<file path="config.mk">
export PLATFORM = ihp-sg13g2
export DESIGN_NAME = rr_arbiter_4
export DESIGN_NICKNAME = d
export VERILOG_FILES = /design/src/rtl/rr_arbiter_4.sv
export SDC_FILE = /design/constraint.sdc
export NUM_CORES = 1
export LEC_CHECK = 0
export ABC_AREA = 1
export BUFFER_PORTS_ARGS = -buffer_cell sg13g2_buf_4
export CORE_ASPECT_RATIO = 0.9
export CORE_MARGIN = 22
export CORE_UTILIZATION = 30
export CTS_CLUSTER_SIZE = 6
export DETAILED_ROUTE_END_ITERATION = 6
export GPL_TIMING_DRIVEN = 0
export PLACE_DENSITY = 0.55
export SLEW_MARGIN = 20
export SYNTH_ARGS = -nofsm -noshare
export SYNTH_HDL_FRONTEND = slang
export SYNTH_SLANG_ARGS = --single-unit
</file>
<file path="constraint.sdc">
create_clock -name clk -period 1.02 [get_ports clk]
set_input_delay 0.204 -clock clk [delete_from_list [all_inputs] [get_ports clk]]
set_output_delay 0.204 -clock clk [all_outputs]
set_load 0.05 [all_outputs]
</file>
<file path="src/rtl/rr_arbiter_4.sv">
// ---------------------------------------------------------------------------
// RrArbiter4 : four-way round-robin arbiter for one shared downstream resource.
//
// A grant is held until the owner asserts done, drops its request, or has held
// the resource for MAX_HOLD cycles. One IDLE cycle always separates two
// consecutive grants. The next search starts just after the most recent owner.
//
// Parameters
//   MAX_HOLD  maximum grant length in cycles (2..256)
//
// Ports
//   clk      in   1  rising-edge clock
//   rst      in   1  synchronous active-high reset
//   req      in   4  request lines, req[i] = requester i wants the resource
//   done     in   1  current owner has finished (ignored while idle)
//   gnt      out  4  registered one-hot grant, gnt[i] = busy & (owner == i)
//   owner    out  2  index of current / most recent owner (decoder {a,b})
//   busy     out  1  a grant is active (decoder enable)
//   expired  out  1  one-cycle pulse after a grant was released by timeout
// ---------------------------------------------------------------------------
module rr_arbiter_4 #(
  parameter int MAX_HOLD = 16
) (
  input  logic       clk,
  input  logic       rst,
  input  logic [3:0] req,
  input  logic       done,
  output logic [3:0] gnt,
  output logic [1:0] owner,
  output logic       busy,
  output logic       expired
);

  // Counter width; a floor of one bit keeps the vector legal for any MAX_HOLD.
  localparam int CW = (MAX_HOLD > 1) ? $clog2(MAX_HOLD) : 1;
  localparam logic [CW-1:0] HOLD_LAST = CW'(MAX_HOLD - 1);

  localparam logic [0:0] IDLE  = 1'b0;
  localparam logic [0:0] GRANT = 1'b1;

  logic [0:0]    r_state;
  logic [1:0]    r_last;
  logic [1:0]    r_owner;
  logic [CW-1:0] r_hold;
  logic [3:0]    r_gnt;
  logic          r_busy;
  logic          r_expired;

  logic [1:0]    w_sel;
  logic          w_found;
  logic          w_ownerReq;
  logic          w_timeout;
  logic          w_release;

  // Rotating priority search: scan last+1 .. last+4, the first requester wins.
  // Offset 4 wraps to the previous owner itself, which therefore has the lowest
  // priority.
  always_comb begin
    logic [1:0] idx;
    w_sel   = 2'd0;
    w_found = 1'b0;
    idx     = 2'd0;
    for (int k = 1; k <= 4; k++) begin
      idx = r_last + 2'(k);
      if (!w_found && req[idx]) begin
        w_sel   = idx;
        w_found = 1'b1;
      end
    end
  end

  // Release causes in priority order: done, request drop, then timeout.
  always_comb begin
    w_ownerReq = req[r_owner];
    w_timeout  = (r_hold == HOLD_LAST);
    w_release  = done || !w_ownerReq || w_timeout;
  end

  // Main state register. Outputs are registered here as well, so no path
  // exists from req or done to any output.
  always_ff @(posedge clk) begin
    if (rst) begin
      r_state   <= IDLE;
      r_last    <= 2'd3;
      r_owner   <= 2'd0;
      r_hold    <= '0;
      r_gnt     <= 4'b0000;
      r_busy    <= 1'b0;
      r_expired <= 1'b0;
    end else begin
      case (r_state)
        IDLE: begin
          // The timeout pulse only lives for a single idle cycle.
          r_expired <= 1'b0;
          if (w_found) begin
            r_state <= GRANT;
            r_owner <= w_sel;
            r_last  <= w_sel;
            r_hold  <= '0;
            r_gnt   <= 4'b0001 << w_sel;
            r_busy  <= 1'b1;
          end
        end
        GRANT: begin
          if (w_release) begin
            r_state   <= IDLE;
            r_gnt     <= 4'b0000;
            r_busy    <= 1'b0;
            // Only a pure timeout is reported; done or a drop take precedence.
            r_expired <= !done && w_ownerReq && w_timeout;
          end else begin
            r_hold <= r_hold + CW'(1);
          end
        end
        default: begin
          r_state   <= IDLE;
          r_gnt     <= 4'b0000;
          r_busy    <= 1'b0;
          r_expired <= 1'b0;
        end
      endcase
    end
  end

  assign gnt     = r_gnt;
  assign owner   = r_owner;
  assign busy    = r_busy;
  assign expired = r_expired;

endmodule
</file>
<file path="ihp-sg13g2_excerpts/config.mk">
# Excerpt of ihp-sg13g2/config.mk
# The design's config.mk overrides what is set with ?=.
export DONT_USE_CELLS += \
sg13g2_lgcp_1 \
sg13g2_sighold \
sg13g2_slgcp_1 \
sg13g2_dfrbp_2
export IO_PLACER_V ?= Metal2
export IO_PLACER_H ?= Metal3
export MIN_ROUTING_LAYER    ?= Metal2
export MAX_ROUTING_LAYER    ?= Metal5
</file>
<file path="ihp-sg13g2_excerpts/tech.lef">
# Excerpt of ihp-sg13g2/lef/sg13g2_tech.lef
LAYER Metal2
  TYPE ROUTING ;
  DIRECTION VERTICAL ;
  PITCH 0.48 ;
  WIDTH 0.20 ;
END Metal2
LAYER Metal3
  TYPE ROUTING ;
  DIRECTION HORIZONTAL ;
  PITCH 0.42 ;
  WIDTH 0.20 ;
END Metal3
LAYER Metal4
  TYPE ROUTING ;
  DIRECTION VERTICAL ;
  PITCH 0.48 ;
  WIDTH 0.20 ;
END Metal4
LAYER Metal5
  TYPE ROUTING ;
  DIRECTION HORIZONTAL ;
  PITCH 0.42 ;
  WIDTH 0.20 ;
END Metal5
# Excerpt of ihp-sg13g2/lef/sg13g2_stdcell.lef
SITE CoreSite
  CLASS CORE ;
  SIZE 0.48 BY 3.78 ;
END CoreSite
</file>
<file path="ihp-sg13g2_excerpts/setRC.tcl">
# Excerpt of ihp-sg13g2/setRC.tcl
# Resistance in kohm and capacitance in pF, per um of wire. Final timing uses extracted values instead.
set_layer_rc -layer Metal2 -resistance 2.53519E-03 -capacitance 1.69121E-04
set_layer_rc -layer Metal3 -resistance 1.54329E-03 -capacitance 1.82832E-04
set_layer_rc -layer Metal4 -resistance 6.31424E-04 -capacitance 1.66454E-04
set_layer_rc -layer Metal5 -resistance 6.84051E-04 -capacitance 8.57431E-05
set_wire_rc -signal -resistance 2.07259E-03 -capacitance 1.73072E-04
set_wire_rc -clock -resistance 2.48603E-03 -capacitance 1.44812E-04
</file>
<file path="ihp-sg13g2_excerpts/cells.lib">
/* An excerpt, not the whole library; the values are those that the flow read. It holds, for a
   selection of cell families, the type with the most instances after synthesis of run 1. Some cells
   of the worst setup path after synthesis of run 1 are included. Some of that path's arcs have
   their delay table, in full. Other cells, attributes and tables are omitted. */
/* ihp-sg13g2/lib/sg13g2_stdcell_typ_1p20V_25C.lib */
library (sg13g2_stdcell_typ_1p20V_25C) {
  delay_model : table_lookup;
  capacitive_load_unit (1,pf);
  leakage_power_unit : "1pW";
  time_unit : "1ns";
  voltage_unit : "1V";
  nom_temperature : 25;
  nom_voltage : 1.2;
  operating_conditions (sg13g2_stdcell_typ_1p20V_25C) {
    process : 1;
    temperature : 25;
    voltage : 1.2;
  }
  lu_table_template (TIMING_DELAY_7x7ds1) {
    variable_1 : input_net_transition;
    variable_2 : total_output_net_capacitance;
  }
  cell (sg13g2_a21oi_1) {
    area : 9.072;
    cell_leakage_power : 114.477;
    pin (Y) {
      direction : "output";
      function : "!((A1*A2)+B1)";
      timing () {
        related_pin : "A2";
        timing_sense : negative_unate;
        timing_type : combinational;
        cell_fall (TIMING_DELAY_7x7ds1) {
          index_1 ("0.0186, 0.0966, 0.174, 0.3294, 0.6408, 1.263, 2.5074");
          index_2 ("0.001, 0.0234, 0.039, 0.0648, 0.108, 0.18, 0.3");
          values ( \
            "0.0437264, 0.138243, 0.202253, 0.307777, 0.484323, 0.777835, 1.26719", \
            "0.0725252, 0.175583, 0.240124, 0.345771, 0.522307, 0.816419, 1.30523", \
            "0.0914559, 0.207923, 0.275062, 0.381905, 0.558629, 0.85247, 1.34211", \
            "0.117786, 0.261257, 0.336195, 0.449849, 0.629933, 0.924408, 1.41415", \
            "0.153592, 0.344823, 0.436272, 0.566693, 0.762833, 1.06775, 1.55973", \
            "0.200996, 0.46861, 0.587389, 0.752247, 0.983912, 1.32493, 1.84301", \
            "0.265774, 0.637842, 0.805929, 1.027, 1.32473, 1.73945, 2.33171" \
          );
        }
      }
    }
    pin (A1) {
      direction : "input";
      capacitance : 0.00301392;
    }
    pin (A2) {
      direction : "input";
      capacitance : 0.00304949;
    }
    pin (B1) {
      direction : "input";
      capacitance : 0.00287829;
    }
  }
  cell (sg13g2_dfrbpq_1) {
    area : 48.9888;
    cell_leakage_power : 510.516;
    pin (Q) {
      direction : "output";
      function : "IQ";
      timing () {
        related_pin : "CLK";
        timing_sense : non_unate;
        timing_type : rising_edge;
        cell_rise (TIMING_DELAY_7x7ds1) {
          index_1 ("0.0186, 0.0966, 0.174, 0.3294, 0.6408, 1.263, 2.5074");
          index_2 ("0.001, 0.0234, 0.039, 0.0648, 0.108, 0.18, 0.3");
          values ( \
            "0.156312, 0.221556, 0.264872, 0.336742, 0.456284, 0.655461, 0.98727", \
            "0.193883, 0.259702, 0.303134, 0.374646, 0.494267, 0.693571, 1.02603", \
            "0.219552, 0.28525, 0.328671, 0.400172, 0.519756, 0.718981, 1.05283", \
            "0.258003, 0.323679, 0.367198, 0.438686, 0.558207, 0.75734, 1.0894", \
            "0.313349, 0.378983, 0.422406, 0.494019, 0.613563, 0.812697, 1.14462", \
            "0.389671, 0.455303, 0.498808, 0.570266, 0.689911, 0.889149, 1.22102", \
            "0.492522, 0.55849, 0.601935, 0.673454, 0.793027, 0.992345, 1.32417" \
          );
        }
      }
    }
    pin (CLK) {
      direction : "input";
      capacitance : 0.00276968;
    }
    pin (D) {
      direction : "input";
      capacitance : 0.00141962;
    }
    pin (RESET_B) {
      direction : "input";
      capacitance : 0.00508666;
    }
    ff (IQ,IQN) {
      clear : "RESET_B'";
      clocked_on : "CLK";
      next_state : "D";
    }
  }
  cell (sg13g2_inv_1) {
    area : 5.4432;
    cell_leakage_power : 63.0032;
    pin (Y) {
      direction : "output";
      function : "!(A)";
    }
    pin (A) {
      direction : "input";
      capacitance : 0.00286745;
    }
  }
  cell (sg13g2_nand2_1) {
    area : 7.2576;
    cell_leakage_power : 81.2456;
    pin (Y) {
      direction : "output";
      function : "!(A*B)";
    }
    pin (A) {
      direction : "input";
      capacitance : 0.00288593;
    }
    pin (B) {
      direction : "input";
      capacitance : 0.00297812;
    }
  }
  cell (sg13g2_nor2_1) {
    area : 7.2576;
    cell_leakage_power : 82.9235;
    pin (Y) {
      direction : "output";
      function : "!(A+B)";
    }
    pin (A) {
      direction : "input";
      capacitance : 0.00304068;
    }
    pin (B) {
      direction : "input";
      capacitance : 0.00291906;
    }
  }
}
</file>
; ---- After elaboration in Yosys (flattened, before gate mapping)
; Cells that the tools add are included.
[op_classes]
add_sub_neg = 4
n_lt_le_gt_ge = 5
eq_ne = 4
n_shift = 1
n_mux = 32
bitwise_logic = 1
n_reduce_logical = 15
[op_table]
columns = op, count
row1 = 4-bit two-way mux, 4
row2 = 4-bit one-hot mux with 2 select lines, 2
row3 = "2-bit by 3-bit < comparator with 1-bit output, second input constant", 5
row4 = 1-bit two-way mux, 14
row5 = 1-bit binary-select mux with 2-bit select, 5
row6 = 2-bit two-way mux, 4
row7 = 1-bit one-hot mux with 2 select lines, 3
row8 = 2-bit AND reduction, 3
row9 = 1-bit logical AND, 5
row10 = 1-bit zero test, 5
row11 = "2-bit adder, second input constant", 2
row12 = "4-bit by 1-bit adder with 4-bit output, second input constant", 1
row13 = "4-bit == test, second input constant", 1
row14 = "2-bit != test, second input constant", 2
row15 = "1-bit by 2-bit left shift with 4-bit output, first input constant", 1
row16 = "2-bit by 1-bit adder with 2-bit output, second input constant", 1
row17 = 1-bit logical OR, 2
row18 = "2-bit by 1-bit != test with 1-bit output, second input constant", 1
row19 = 1-bit inverter, 1
[word_totals]
ff_bits = 15
output_inout_bits = 8

; ---- Logic depth before layout (Yosys ltp)
; Gate-level depths: netlist of run 1.
[depth]
depth_word = 16
mapped_depth = 12

; ---- Worst setup path before layout of run 1
; OpenSTA, ideal clock, no wires.
[synth_timing]
path_type = flip-flop to flip-flop
start = register r_owner[0] (netlist: owner[0])
end = register r_gnt[0] (netlist: gnt[0])
setup_time_ps = 126
arrival_ps = 965
setup_slack_ps = -72
path_stages_with_launch = 9
n_path_buf = 0
synth_period_minus_slack_ps = 1092
cell_sequence = dfrbpq_1 a21oi_1 o21ai_1 nand2_1 nand3_1 nand2_1 a21oi_1 nand2_1 a21oi_1
[synth_between]
elab_chain_cells = 7
[synth_rtl]
columns = item, line
row1 = from (decl), 43  ; logic [1:0] r_owner;
row2 = from (signal assigned), 97  ; r_owner <= w_sel;
row3 = 1-bit binary-select mux with 2-bit select, 74  ; w_ownerReq = req[r_owner];
row4 = 1-bit two-way mux (implied by the code), 74
row5 = 1-bit zero test, 76  ; w_release = done || !w_ownerReq || w_timeout;
row6 = 1-bit logical OR (2 in series), 76
row7 = 2-bit by 1-bit != test with 1-bit output (no line), -
row8 = 2-bit AND reduction (no line), -
row9 = to (signal assigned), 100  ; r_gnt <= 4'b0001 << w_sel;
row10 = to (decl), 45  ; logic [3:0] r_gnt;
; No other way between the ends. The select of a mux whose other input is x is not followed.
; A chain may end at the register's enable or synchronous reset.

; ---- Worst setup path in the final report of run 1
[layout_timing]
start = register r_last[0]
end = register r_owner[1] (netlist: owner[1])
[layout_between]
elab_chain_cells = 14
word_cells_on_any_way = 26
cone_classes = 3 x add/sub / 16 x mux / 7 x reduce/logical
[layout_rtl]
columns = item, line
row1 = from (decl), 42  ; logic [1:0] r_last;
row2 = from (signal assigned), 98  ; r_last <= w_sel;
row3 = 2-bit by 1-bit adder with 2-bit output, 64  ; idx = r_last + 2'(k);
row4 = 1-bit binary-select mux with 2-bit select, 65  ; if (!w_found && req[idx]) begin
row5 = 1-bit two-way mux (implied by the code), 65
row6 = 1-bit two-way mux, 65
row7 = 1-bit zero test, 65
row8 = 1-bit logical AND, 65
row9 = 1-bit two-way mux, 65
row10 = 1-bit zero test, 65
row11 = 1-bit logical AND, 65
row12 = 1-bit two-way mux, 65
row13 = 1-bit zero test, 65
row14 = 1-bit logical AND, 65
row15 = 1-bit two-way mux, 65
row16 = 2-bit AND reduction (no line), -
; Several ways; a longest one is shown, not always the timed one. The select of a mux whose other input is x is not followed.

; ---- Use of the excerpt's cells after synthesis of run 1
[synth_cells_by_type]
columns = lib_cell, count, total_area_um2
row1 = nand2_1, 37, 268.5
row2 = dfrbpq_1, 15, 734.8
row3 = a21oi_1, 14, 127.0
row4 = nor2_1, 13, 94.3
row5 = inv_1, 11, 59.9
row6 = types not in the excerpt (20), 45, 520.7
row7 = all cells, 135, 1805.3

; ---- Cell delays on the worst setup path before layout of run 1
; OpenSTA, ideal clock, no wires.
[synth_path_start]
path_type = flip-flop to flip-flop
launch_clk_at_ns = 0.0000
[synth_path_arcs]
columns = lib_cell, pins, edge_in_out, in_slew_ns, output_load_pF, arc_delay_ns, t_out_ns
row1 = dfrbpq_1, CLK->Q, rise->rise, 0.0000, 0.0660, 0.3312, 0.3312
row2 = a21oi_1, A2->Y, rise->fall, 0.2740, 0.0031, 0.1211, 0.4522
row3 = o21ai_1, B1->Y, fall->rise, 0.0703, 0.0029, 0.0498, 0.5020
row4 = nand2_1, A->Y, rise->fall, 0.0846, 0.0057, 0.0724, 0.5744
row5 = nand3_1, A->Y, fall->rise, 0.0557, 0.0118, 0.0721, 0.6465
row6 = nand2_1, A->Y, rise->fall, 0.0698, 0.0170, 0.1211, 0.7676
row7 = a21oi_1, B1->Y, fall->rise, 0.1114, 0.0029, 0.0871, 0.8547
row8 = nand2_1, A->Y, rise->fall, 0.0667, 0.0030, 0.0538, 0.9086
row9 = a21oi_1, A1->Y, fall->rise, 0.0413, 0.0014, 0.0568, 0.9654
[synth_capture]
arrival_ns = 0.9654
t_required_ns = 0.8938
setup_slack_ns = -0.0716

==> flow_summary_export.csv, run 1 <==
group,metric,value,unit
floorplan,die_w,126,um
detailed_routing,avgRoutedWirePerCell,19.2,um
sta,period_minus_slack,1.18,ns
global_route,grt_pass1_wl,5.75,mm
synth,synth.cell_area,1810,um^2
clock_tree,clk_pin_slew_worst_paths,0.04,ns
detailed_routing,ant_nets,0,
sta,setup_viol,14,
pwr,p_leak,223,nW
sta,whs,0.171,ns
detailed_routing,first_pass_iters,4,
clock_tree,cts_tree,"built",
global_route,grt_use_total,0.0352,
sta,relSlewSlack,0.924,
place,numPortBuffers,14,
finish,diodes,0,
setup_path,r2r_slack,-0.16,ns
clock_tree,clk_path_buf_depth,2,
clock_tree,cts_made_buffers,5,
pwr,ir_worst_vdd,8.12,mV
pwr,pwr_density_cell,1260,nW/um^2
global_route,antenna_found_initial,0,
detailed_routing,viasPerCell,5.11,
min_path,holdPathEnd,"expired",
floorplan,taps,0,
synth,synth_cell_types,25,
setup_path,cp_slowest_stage_delay,0.21,ns
synth,syn_area_per_cell,13.4,um^2
synth,synth_top_area_share,0.407,
finish,fill_cells,399,
setup_path,slowest_stage,"dfrbpq_2",
synth,synth_cells,135,
setup_path,r2r_end,"owner[1]",
min_path,hp-class,"input pin to flip-flop",
clock_tree,clock-sinks,15,
finish,syn_to_final_growth,35.2,%
floorplan,initial_core_util,0.308,
place,hpwl,2.67,mm
floorplan,dieArea,14800,um^2
setup_path,cp-end-kind,"flip-flop",
floorplan,core-area,5860,um^2
clock_tree,root_buffer,"buf_4",
detailed_routing,wirelength,3.61,mm
setup_path,crit_required,1.08,ns
setup_path,r2r-start,"r_last[0]",
finish,final_common_cell,"nand2_1",
setup_path,path_cells,"buf_16 -> buf_16 -> nor2_2 -> nor2_2 -> nand2_2 -> buf_1 -> nor2_1 -> nor2_1 -> nand2_2 -> nor2_1 -> nor2_2 -> inv_1 -> a21oi_1",
setup_path,worst_setup_path_start_kind,"flip-flop",
setup_path,crit_fanout,8,
sta,drv_slew,0,
sta,hold_viol,0,
global_route,grt_max_degree,9,
sta,setup_slack,-0.161,ns
job,max_cap_viol_count,0,
sta,tns,-1.80,ns
synth,synth_area_leader_cell,"dfrbpq_1",
sta,rsz0062_at_grt,"yes",
setup_path,reg2regPathDepth,13,
floorplan,die_height,118,um
detailed_routing,drt_iter0_markers,48,
clock_tree,insertion_delay,0.19,ns
floorplan,io-pin-count,15,
sta,finalCritPeriodShare,1.16,
min_path,hold_path_depth,2,
synth,ys_top_cells_by_area,"dfrbpq_1, nand2_1, a21oi_1",
clock_tree,htreeDepth,2,
status,failed_checks,"setup timing",
finish,finalNetCount,194,
floorplan,rows,19,
synth,postSynthRegisterBits,15,
detailed_routing,vias,960,
sta,fmaxAchievable,847,MHz
finish,most-common-layout-cells,"nand2_1, buf_4, buf_1",
setup_path,path_class,"flip-flop to flip-flop",
clock_tree,hold_buffers,0,
global_route,grt_pass1_vias,951,
setup_path,arrival,1.24,ns
synth,seq_area_frac_synth,0.407,
finish,drive_above_1_share,0.362,
global_route,gr-total-overflow,0,
sta,drv_fanout,0,
synth,yosysWarnings,1,
sta,fin_skew,0.00378,ns
min_path,min_from,"rst",
sta,worst_slew_pin_slew,0.190,ns
place,gp_congestion,0.490,
detailed_routing,post-route-drc-count,0,
status,status,"finished, violations left",
metrics by stage:
step | power (mW) | setup slack [ns] | area (um^2) | cells | utilization
6_report | 3.08 | -0.161 | 2440 | 188 | 0.416
5_1_grt | 3.26 | -0.247 | 2440 | 188 | 0.416
4_1_cts | 3.02 | -0.180 | 2400 | 186 | 0.410
3_5_place_dp | 2.42 | -0.316 | 2130 | 165 | 0.363
3_3_place_gp | 2.39 | -0.134 | 2110 | 163 | 0.361
2_1_floorplan | 2.08 | 0.000204 | 1910 | 149 | -
how the worst max path moves through the flow:
stage / from / to / slack, ns / cells after the start
2_1_floorplan: owner[1] / gnt[0] / 0.0002 / 8
3_3_place_gp: req[1] / r_hold[3] / -0.13 / 12
3_5_place_dp: r_last[0] / r_hold[3] / -0.32 / 12
4_1_cts: r_last[0] / gnt[3] / -0.18 / 11
5_1_grt: r_last[0] / gnt[2] / -0.25 / 12
6_report: r_last[0] / owner[1] / -0.16 / 13
kinds of logic after synthesis:
family          count (synthesis)  synth area share
compound gates                 20             0.105
xor+xnor                        2            0.0161
buf+inv                        19            0.0975
flops                          15             0.407
other cells                     1           0.00402
simple gates                   78             0.371
cell type report:
class | count | area (um^2) | share of cell area
Multi-Input combinational cell | 100 | 971 | 0.398
Sequential cell | 15 | 738 | 0.303
Timing Repair Buffer | 32 | 377 | 0.155
Tie cell | 15 | 109 | 0.0446
Inverter | 16 | 99.8 | 0.0409
Clock buffer | 7 | 87.1 | 0.0357
Buffer | 2 | 52.6 | 0.0216
Clock inverter | 1 | 5.44 | 0.00223
worst max-delay path: cells and delay by family (launching register included):
kind / cells / cell delay [ns]
compound gates: 1 / 0.06
buf+inv: 4 / 0.30
flops: 1 / 0.21
simple gates: 8 / 0.48
metal layers:
metal	track usage	wire [um]	up-vias
Metal1	-	-	530
Metal2	0.0989	2200	417
Metal3	0.0483	1370	13
Metal4	0	40	0
Metal5	0	0	-
cell usage after synthesis:
| master | number |
|---|---|
| inv_1 | 11 |
| nor2_1 | 13 |
| nor2_2 | 7 |
| nor4_1 | 1 |
| nand2b_2 | 1 |
| nor3_1 | 2 |
| inv_2 | 4 |
| tiehi | 1 |
| o21ai_1 | 4 |
| dfrbpq_1 | 15 |
| buf_8 | 1 |
| nand3_1 | 7 |
| nand2_2 | 6 |
| nand4_1 | 1 |
| inv_4 | 1 |
| a21oi_1 | 14 |
| nor2b_1 | 1 |
| xnor2_1 | 1 |
| nor4_2 | 1 |
| nor3_2 | 1 |
| buf_1 | 1 |
| nand2_1 | 37 |
| xor2_1 | 1 |
| buf_16 | 1 |
| a21o_1 | 2 |
flip-flops by register name, indices dropped and copies added, names as in the netlist:
signal   count
expired      1
gnt          4
owner        2
r_last       2
busy         1
r_state      1
r_hold       4
where the power goes:
part | switching, mW | internal, mW
clock | 0.153 | 0.204
combinational | 0.913 | 0.662
sequential | 0.113 | 1.03
timing repair:
action                                  CTS  global route
resized for setup                        17            11
setup buffers                            13             3
gates cloned                              0             0
endpoints found under the setup margin   14            14
pin swaps                                17            13
Note: power is estimated with default switching activity, not from simulation.
==> inputs of run 2 (changes only) <==
Settings changed: CORE_AREA from default to 22 22 85 88, CORE_ASPECT_RATIO 0.9 to default, CORE_MARGIN 22 to default, CORE_UTILIZATION 30 to default, DIE_AREA from default to 0 0 107 110, PLACE_DENSITY 0.55 to 0.76.
==> run 2 against run 1 <==
Against the previous run: the run still ends with setup timing unresolved; global-route usage grew 0.86 points; clock power shrank 25%; fmax shrank 1.9%; via count grew 1.4%; sequential power is essentially flat; core utilization grew 18 points; total power shrank 4.1%; register-to-register slack lost 0.02 ns; die area shrank 20%; cell count shrank 2.1%; non-clock buffer count shrank 4; sequential cell count is the same; highest routed layer unchanged.
==> flow_summary_export.csv, run 2 (synthesis results as in run 1) <==
group,metric,value,unit
detailed_routing,viasPerCell,5.29,
detailed_routing,post-route-drc-count,0,
pwr,total_power,2.95,mW
global_route,antenna_found_initial,0,
finish,diodes,0,
setup_path,arrival,1.27,ns
min_path,hp-class,"input pin to flip-flop",
floorplan,initial_core_util,0.447,
floorplan,core-area,4040,um^2
pwr,pwr_density_cell,1220,nW/um^2
global_route,grt_pass1_wl,5.49,mm
floorplan,dieArea,11800,um^2
setup_path,cp-end-kind,"flip-flop",
finish,final_common_cell,"nand2_1",
place,dp_cells,165,
sta,drv_fanout,0,
clock_tree,insertion_delay,0.19,ns
finish,most-common-layout-cells,"nand2_1, nand2_2, tiehi",
detailed_routing,ant_nets,0,
sta,tns,-1.93,ns
global_route,grt_pass1_vias,939,
sta,setup_slack,-0.184,ns
detailed_routing,metal3_length,1.19,mm
floorplan,io-pin-count,15,
sta,hold_viol,0,
min_path,min_from,"rst",
detailed_routing,wl_metal4,154,um
pwr,ir_worst_vdd,19.9,mV
setup_path,crit_path_start,"r_last[0]",
clock_tree,cts_made_buffers,5,
finish,syn_to_final_growth,33.6,%
sta,worst_slew_pin_slew,0.195,ns
global_route,gr-total-overflow,0,
detailed_routing,wirelength,3.42,mm
finish,final_core_util,0.597,
global_route,grt_max_degree,9,
clock_tree,clk_pin_slew_worst_paths,0.06,ns
clock_tree,clk_path_buf_depth,2,
sta,period_minus_slack,1.20,ns
pwr,p_leak,115,nW
sta,rsz0062_at_grt,"yes",
sta,fin_skew,0.00627,ns
setup_path,r2r-start,"r_last[0]",
job,max_cap_viol_count,0,
clock_tree,cts_tree,"built",
floorplan,die_w,107,um
detailed_routing,drt_iter0_markers,72,
place,gp_congestion,0.458,
floorplan,rows,17,
setup_path,crit_required,1.08,ns
sta,relSlewSlack,0.922,
floorplan,die_height,110,um
sta,finalCritPeriodShare,1.18,
status,failed_checks,"setup timing",
global_route,grt_use_total,0.0438,
finish,layout.cells.non_filler,184,
sta,fmaxAchievable,831,MHz
sta,setup_viol,14,
sta,whs,0.161,ns
place,hpwl,2.53,mm
finish,drive_above_1_share,0.380,
detailed_routing,vias,973,
setup_path,path_class,"flip-flop to flip-flop",
clock_tree,htreeDepth,2,
floorplan,taps,0,
sta,drv_slew,0,
detailed_routing,first_pass_iters,4,
clock_tree,clock-sinks,15,
place,numPortBuffers,14,
setup_path,worst_setup_path_start_kind,"flip-flop",
finish,finalNetCount,190,
setup_path,crit_fanout,5,
finish,fill_cells,229,
detailed_routing,wl_metal2,2.07,mm
detailed_routing,avgRoutedWirePerCell,18.6,um
clock_tree,root_buffer,"buf_2",
clock_tree,hold_buffers,0,
status,status,"finished, violations left",
run 2: routing by layer:
layer   share of wire  track usage  up-vias
Metal3           0.35       0.0586       25
Metal2           0.61        0.124      429
Metal1              -            -      519
Metal4          0.045            0        0
Metal5              0            0        -
run 2: worst paths after layout:
kind	slack [ns]	endpoint	depth (start not counted)
setup reg to reg	-0.18	gnt[3]	12
hold reg to reg	0.31	busy	2
setup / recovery	-0.18	gnt[3]	12
hold / removal	0.16	expired	2
run 2: report_power, final:
part / internal, mW / switching [mW] / total [mW]
registers: 1.02 / 0.107 / 1.13
clock network: 0.122 / 0.147 / 0.269
logic: 0.660 / 0.888 / 1.55
total: 1.81 / 1.14 / 2.95
run 2: metrics by stage:
stage / cell area [um^2] / worst slack [ns]
3_5_place_dp: 2130 / -0.332
3_3_place_gp: 2110 / -0.121
6_report: 2410 / -0.184
2_1_floorplan: 1910 / 0.000204
5_1_grt: 2410 / -0.277
4_1_cts: 2380 / -0.164
run 2: worst max-delay path, stage by stage, from the launching register on:
cell      delay (ns)
dfrbpq_2        0.22
buf_1           0.10
inv_4           0.05
nand2_2         0.03
nand2_2         0.10
inv_4           0.04
nor2_2          0.04
buf_1           0.08
nor4_2          0.14
nor2_1          0.07
nor2_2          0.08
nand2_1         0.07
a21oi_2         0.07
run 2: layout make-up:
cell class / count / area, um^2 / share of cell area
Multi-Input combinational cell: 100 / 978 / 0.406
Sequential cell: 15 / 738 / 0.306
Timing Repair Buffer: 28 / 365 / 0.151
Tie cell: 15 / 109 / 0.0451
Inverter: 16 / 103 / 0.0429
Clock buffer: 7 / 59.9 / 0.0248
Buffer: 2 / 52.6 / 0.0218
Clock inverter: 1 / 5.44 / 0.00226
run 2: repair_timing:
item	CTS	global route
gates cloned	0	0
hold endpoints to repair	0	0
setup endpoints to repair	14	14
gates resized for setup	17	12
setup buffers	11	1
pin swaps	10	8
==> inputs of run 3 (changes only) <==
Settings changed: CELL_PAD_IN_SITES_DETAIL_PLACEMENT from default to 1, CELL_PAD_IN_SITES_GLOBAL_PLACEMENT from default to 2, CORE_AREA 22 22 85 88 to default, CORE_MARGIN from default to 22, CORE_UTILIZATION from default to 32, DIE_AREA 0 0 107 110 to default, PLACE_DENSITY 0.76 to 0.82.
==> run 3 against run 2 <==
Against the previous run: the flow still finishes with violations (setup timing); setup slack better by 0.0047 ns; clock power grew 36%; cell count grew 0.54%; critical path depth unchanged; count of clock-buffer cells in the layout is the same; fmax increased by 0.39%; wire length up 14%; register-to-register slack about the same; sequential share of layout area fell by 0.98 points; core utilization is 13 points lower.
==> flow_summary_export.csv, run 3 (synthesis results as in run 1) <==
group,metric,value,unit
global_route,antenna_found_initial,0,
place,place_worst_setup_slack,-0.335,ns
place,numPortBuffers,14,
sta,fmaxAchievable,834,MHz
pwr,ir_worst_vdd,9.88,mV
detailed_routing,wirelength,3.91,mm
job,max_cap_viol_count,0,
finish,layout.cells.non_filler,185,
pwr,clockPowerShare,0.115,
clock_tree,insertion_delay,0.19,ns
sta,worst_slew_pin_slew,0.204,ns
finish,seq_area,738,um^2
sta,drv_fanout,0,
finish,most-common-layout-cells,"nand2_1, buf_4, nand2_2",
global_route,grt_pass1_vias,1006,
detailed_routing,vias,925,
floorplan,dieArea,14200,um^2
detailed_routing,ant_nets,0,
status,failed_checks,"setup timing",
global_route,gr-total-overflow,0,
detailed_routing,first_pass_iters,4,
sta,finalCritPeriodShare,1.18,
finish,drive_above_1_share,0.389,
finish,multi_input_area,982,um^2
sta,whs,0.164,ns
global_route,grt_max_degree,9,
sta,drv_slew,0,
pwr,pwr_density_cell,1270,nW/um^2
pwr,swShare,0.380,
clock_tree,cts_made_buffers,5,
sta,rsz0062_at_grt,"yes",
sta,relSlewSlack,0.919,
setup_path,crit_fanout,8,
finish,fill_cells,405,
setup_path,arrival,1.26,ns
detailed_routing,avgRoutedWirePerCell,21.1,um
setup_path,worst_setup_path_start_kind,"flip-flop",
sta,hold_viol,0,
place,hpwl,3.04,mm
pwr,switching_power,1.21,mW
pwr,p_leak,176,nW
sta,setup_slack,-0.179,ns
place,dp_cells,165,
finish,syn_to_final_growth,38.0,%
global_route,grt_use_total,0.0420,
status,status,"finished, violations left",
place,gp_congestion,0.471,
clock_tree,clk_pin_slew_worst_paths,0.04,ns
sta,fin_skew,0.00640,ns
floorplan,taps,0,
sta,setup_viol,14,
clock_tree,root_buffer,"buf_4",
finish,final_common_cell,"nand2_1",
floorplan,io-pin-count,15,
finish,finalNetCount,191,
clock_tree,clk_path_buf_depth,2,
clock_tree,cts_tree,"built",
sta,period_minus_slack,1.20,ns
finish,diodes,0,
setup_path,cp-end-kind,"flip-flop",
pwr,total_power,3.17,mW
min_path,hp-class,"input pin to flip-flop",
pwr,cellInternalPower,1.97,mW
floorplan,die_w,119,um
floorplan,initial_core_util,0.336,
clock_tree,htreeDepth,2,
floorplan,core-area,5380,um^2
floorplan,die_height,119,um
detailed_routing,post-route-drc-count,0,
floorplan,rows,19,
detailed_routing,viasPerCell,5.00,
clock_tree,hold_buffers,0,
clock_tree,clock-sinks,15,
pwr,p_comb_frac,0.526,
setup_path,crit_required,1.08,ns
setup_path,path_class,"flip-flop to flip-flop",
global_route,grt_pass1_wl,6.19,mm
pwr,seqPwrFrac,0.359,
detailed_routing,drt_iter0_markers,34,
==> run 3: critical path, cell delays in order, from the launching register on <==
cell and delay (ns):
dfrbpq_2 0.21, buf_16 0.08, buf_16 0.07, nand2_2 0.03, nand2_2 0.09, inv_4 0.04
nor2_2 0.04, buf_1 0.08, nor4_2 0.12, nor2_2 0.06, nor2_2 0.10, nand2_2 0.08
a21oi_2 0.06
==> run 3: metrics by stage <==
stage | util | setup TNS, ns | area, um^2
final | 0.463 | -2.24 | 2490
after floorplan | - | 0 | 1910
after detailed placement | 0.396 | -4.04 | 2130
after global routing | 0.463 | -3.54 | 2490
after global placement | 0.393 | -1.57 | 2110
after CTS | 0.450 | -1.97 | 2420
==> run 3: what timing repair did <==
item / CTS / global route
setup endpoints to repair: 14 / 14
gates resized for setup: 19 / 12
setup buffers: 9 / 3
pin swaps: 9 / 8
==> run 3: worst paths after layout <==
path | start | to | slack [ns] | cells after the start
worst max-delay path | r_last[0] | gnt[2] | -0.18 | 12
worst max register to register | r_last[0] | gnt[2] | -0.18 | 12
worst min-delay path | rst | expired | 0.16 | 2
worst min register to register | gnt[3] | gnt[3] | 0.31 | 2
==> run 3: area by class of cell <==
cell class                 instances  area share
clock buffer                       7      0.0350
tie                               15      0.0437
timing repair buffer              28       0.157
sequential                        15       0.296
inverter                          16      0.0408
multi-input combinational        100       0.394
clock inverter                     1     0.00218
buffer                             3      0.0306
==> run 3: power by group through the flow <==
| stage | Sequential (mW) | Clock [mW] | Combinational [mW] |
|---|---|---|---|
| 6_report | 1.14 | 0.365 | 1.67 |
| 5_1_grt | 1.16 | 0.406 | 1.82 |
| 4_1_cts | 1.14 | 0.376 | 1.56 |
| 3_5_place_dp | 1.15 | 0 | 1.31 |
| 3_3_place_gp | 1.14 | 0 | 1.26 |
| 2_1_floorplan | 1.30 | 0 | 0.771 |
==> run 3: per-layer routing <==
metal / part of all wire / wire [um] / track usage
Metal2: 0.63 / 2460 / 0.119
Metal4: 0.0082 / 32 / 0
Metal5: 0 / 0 / 0
Metal3: 0.36 / 1420 / 0.0574
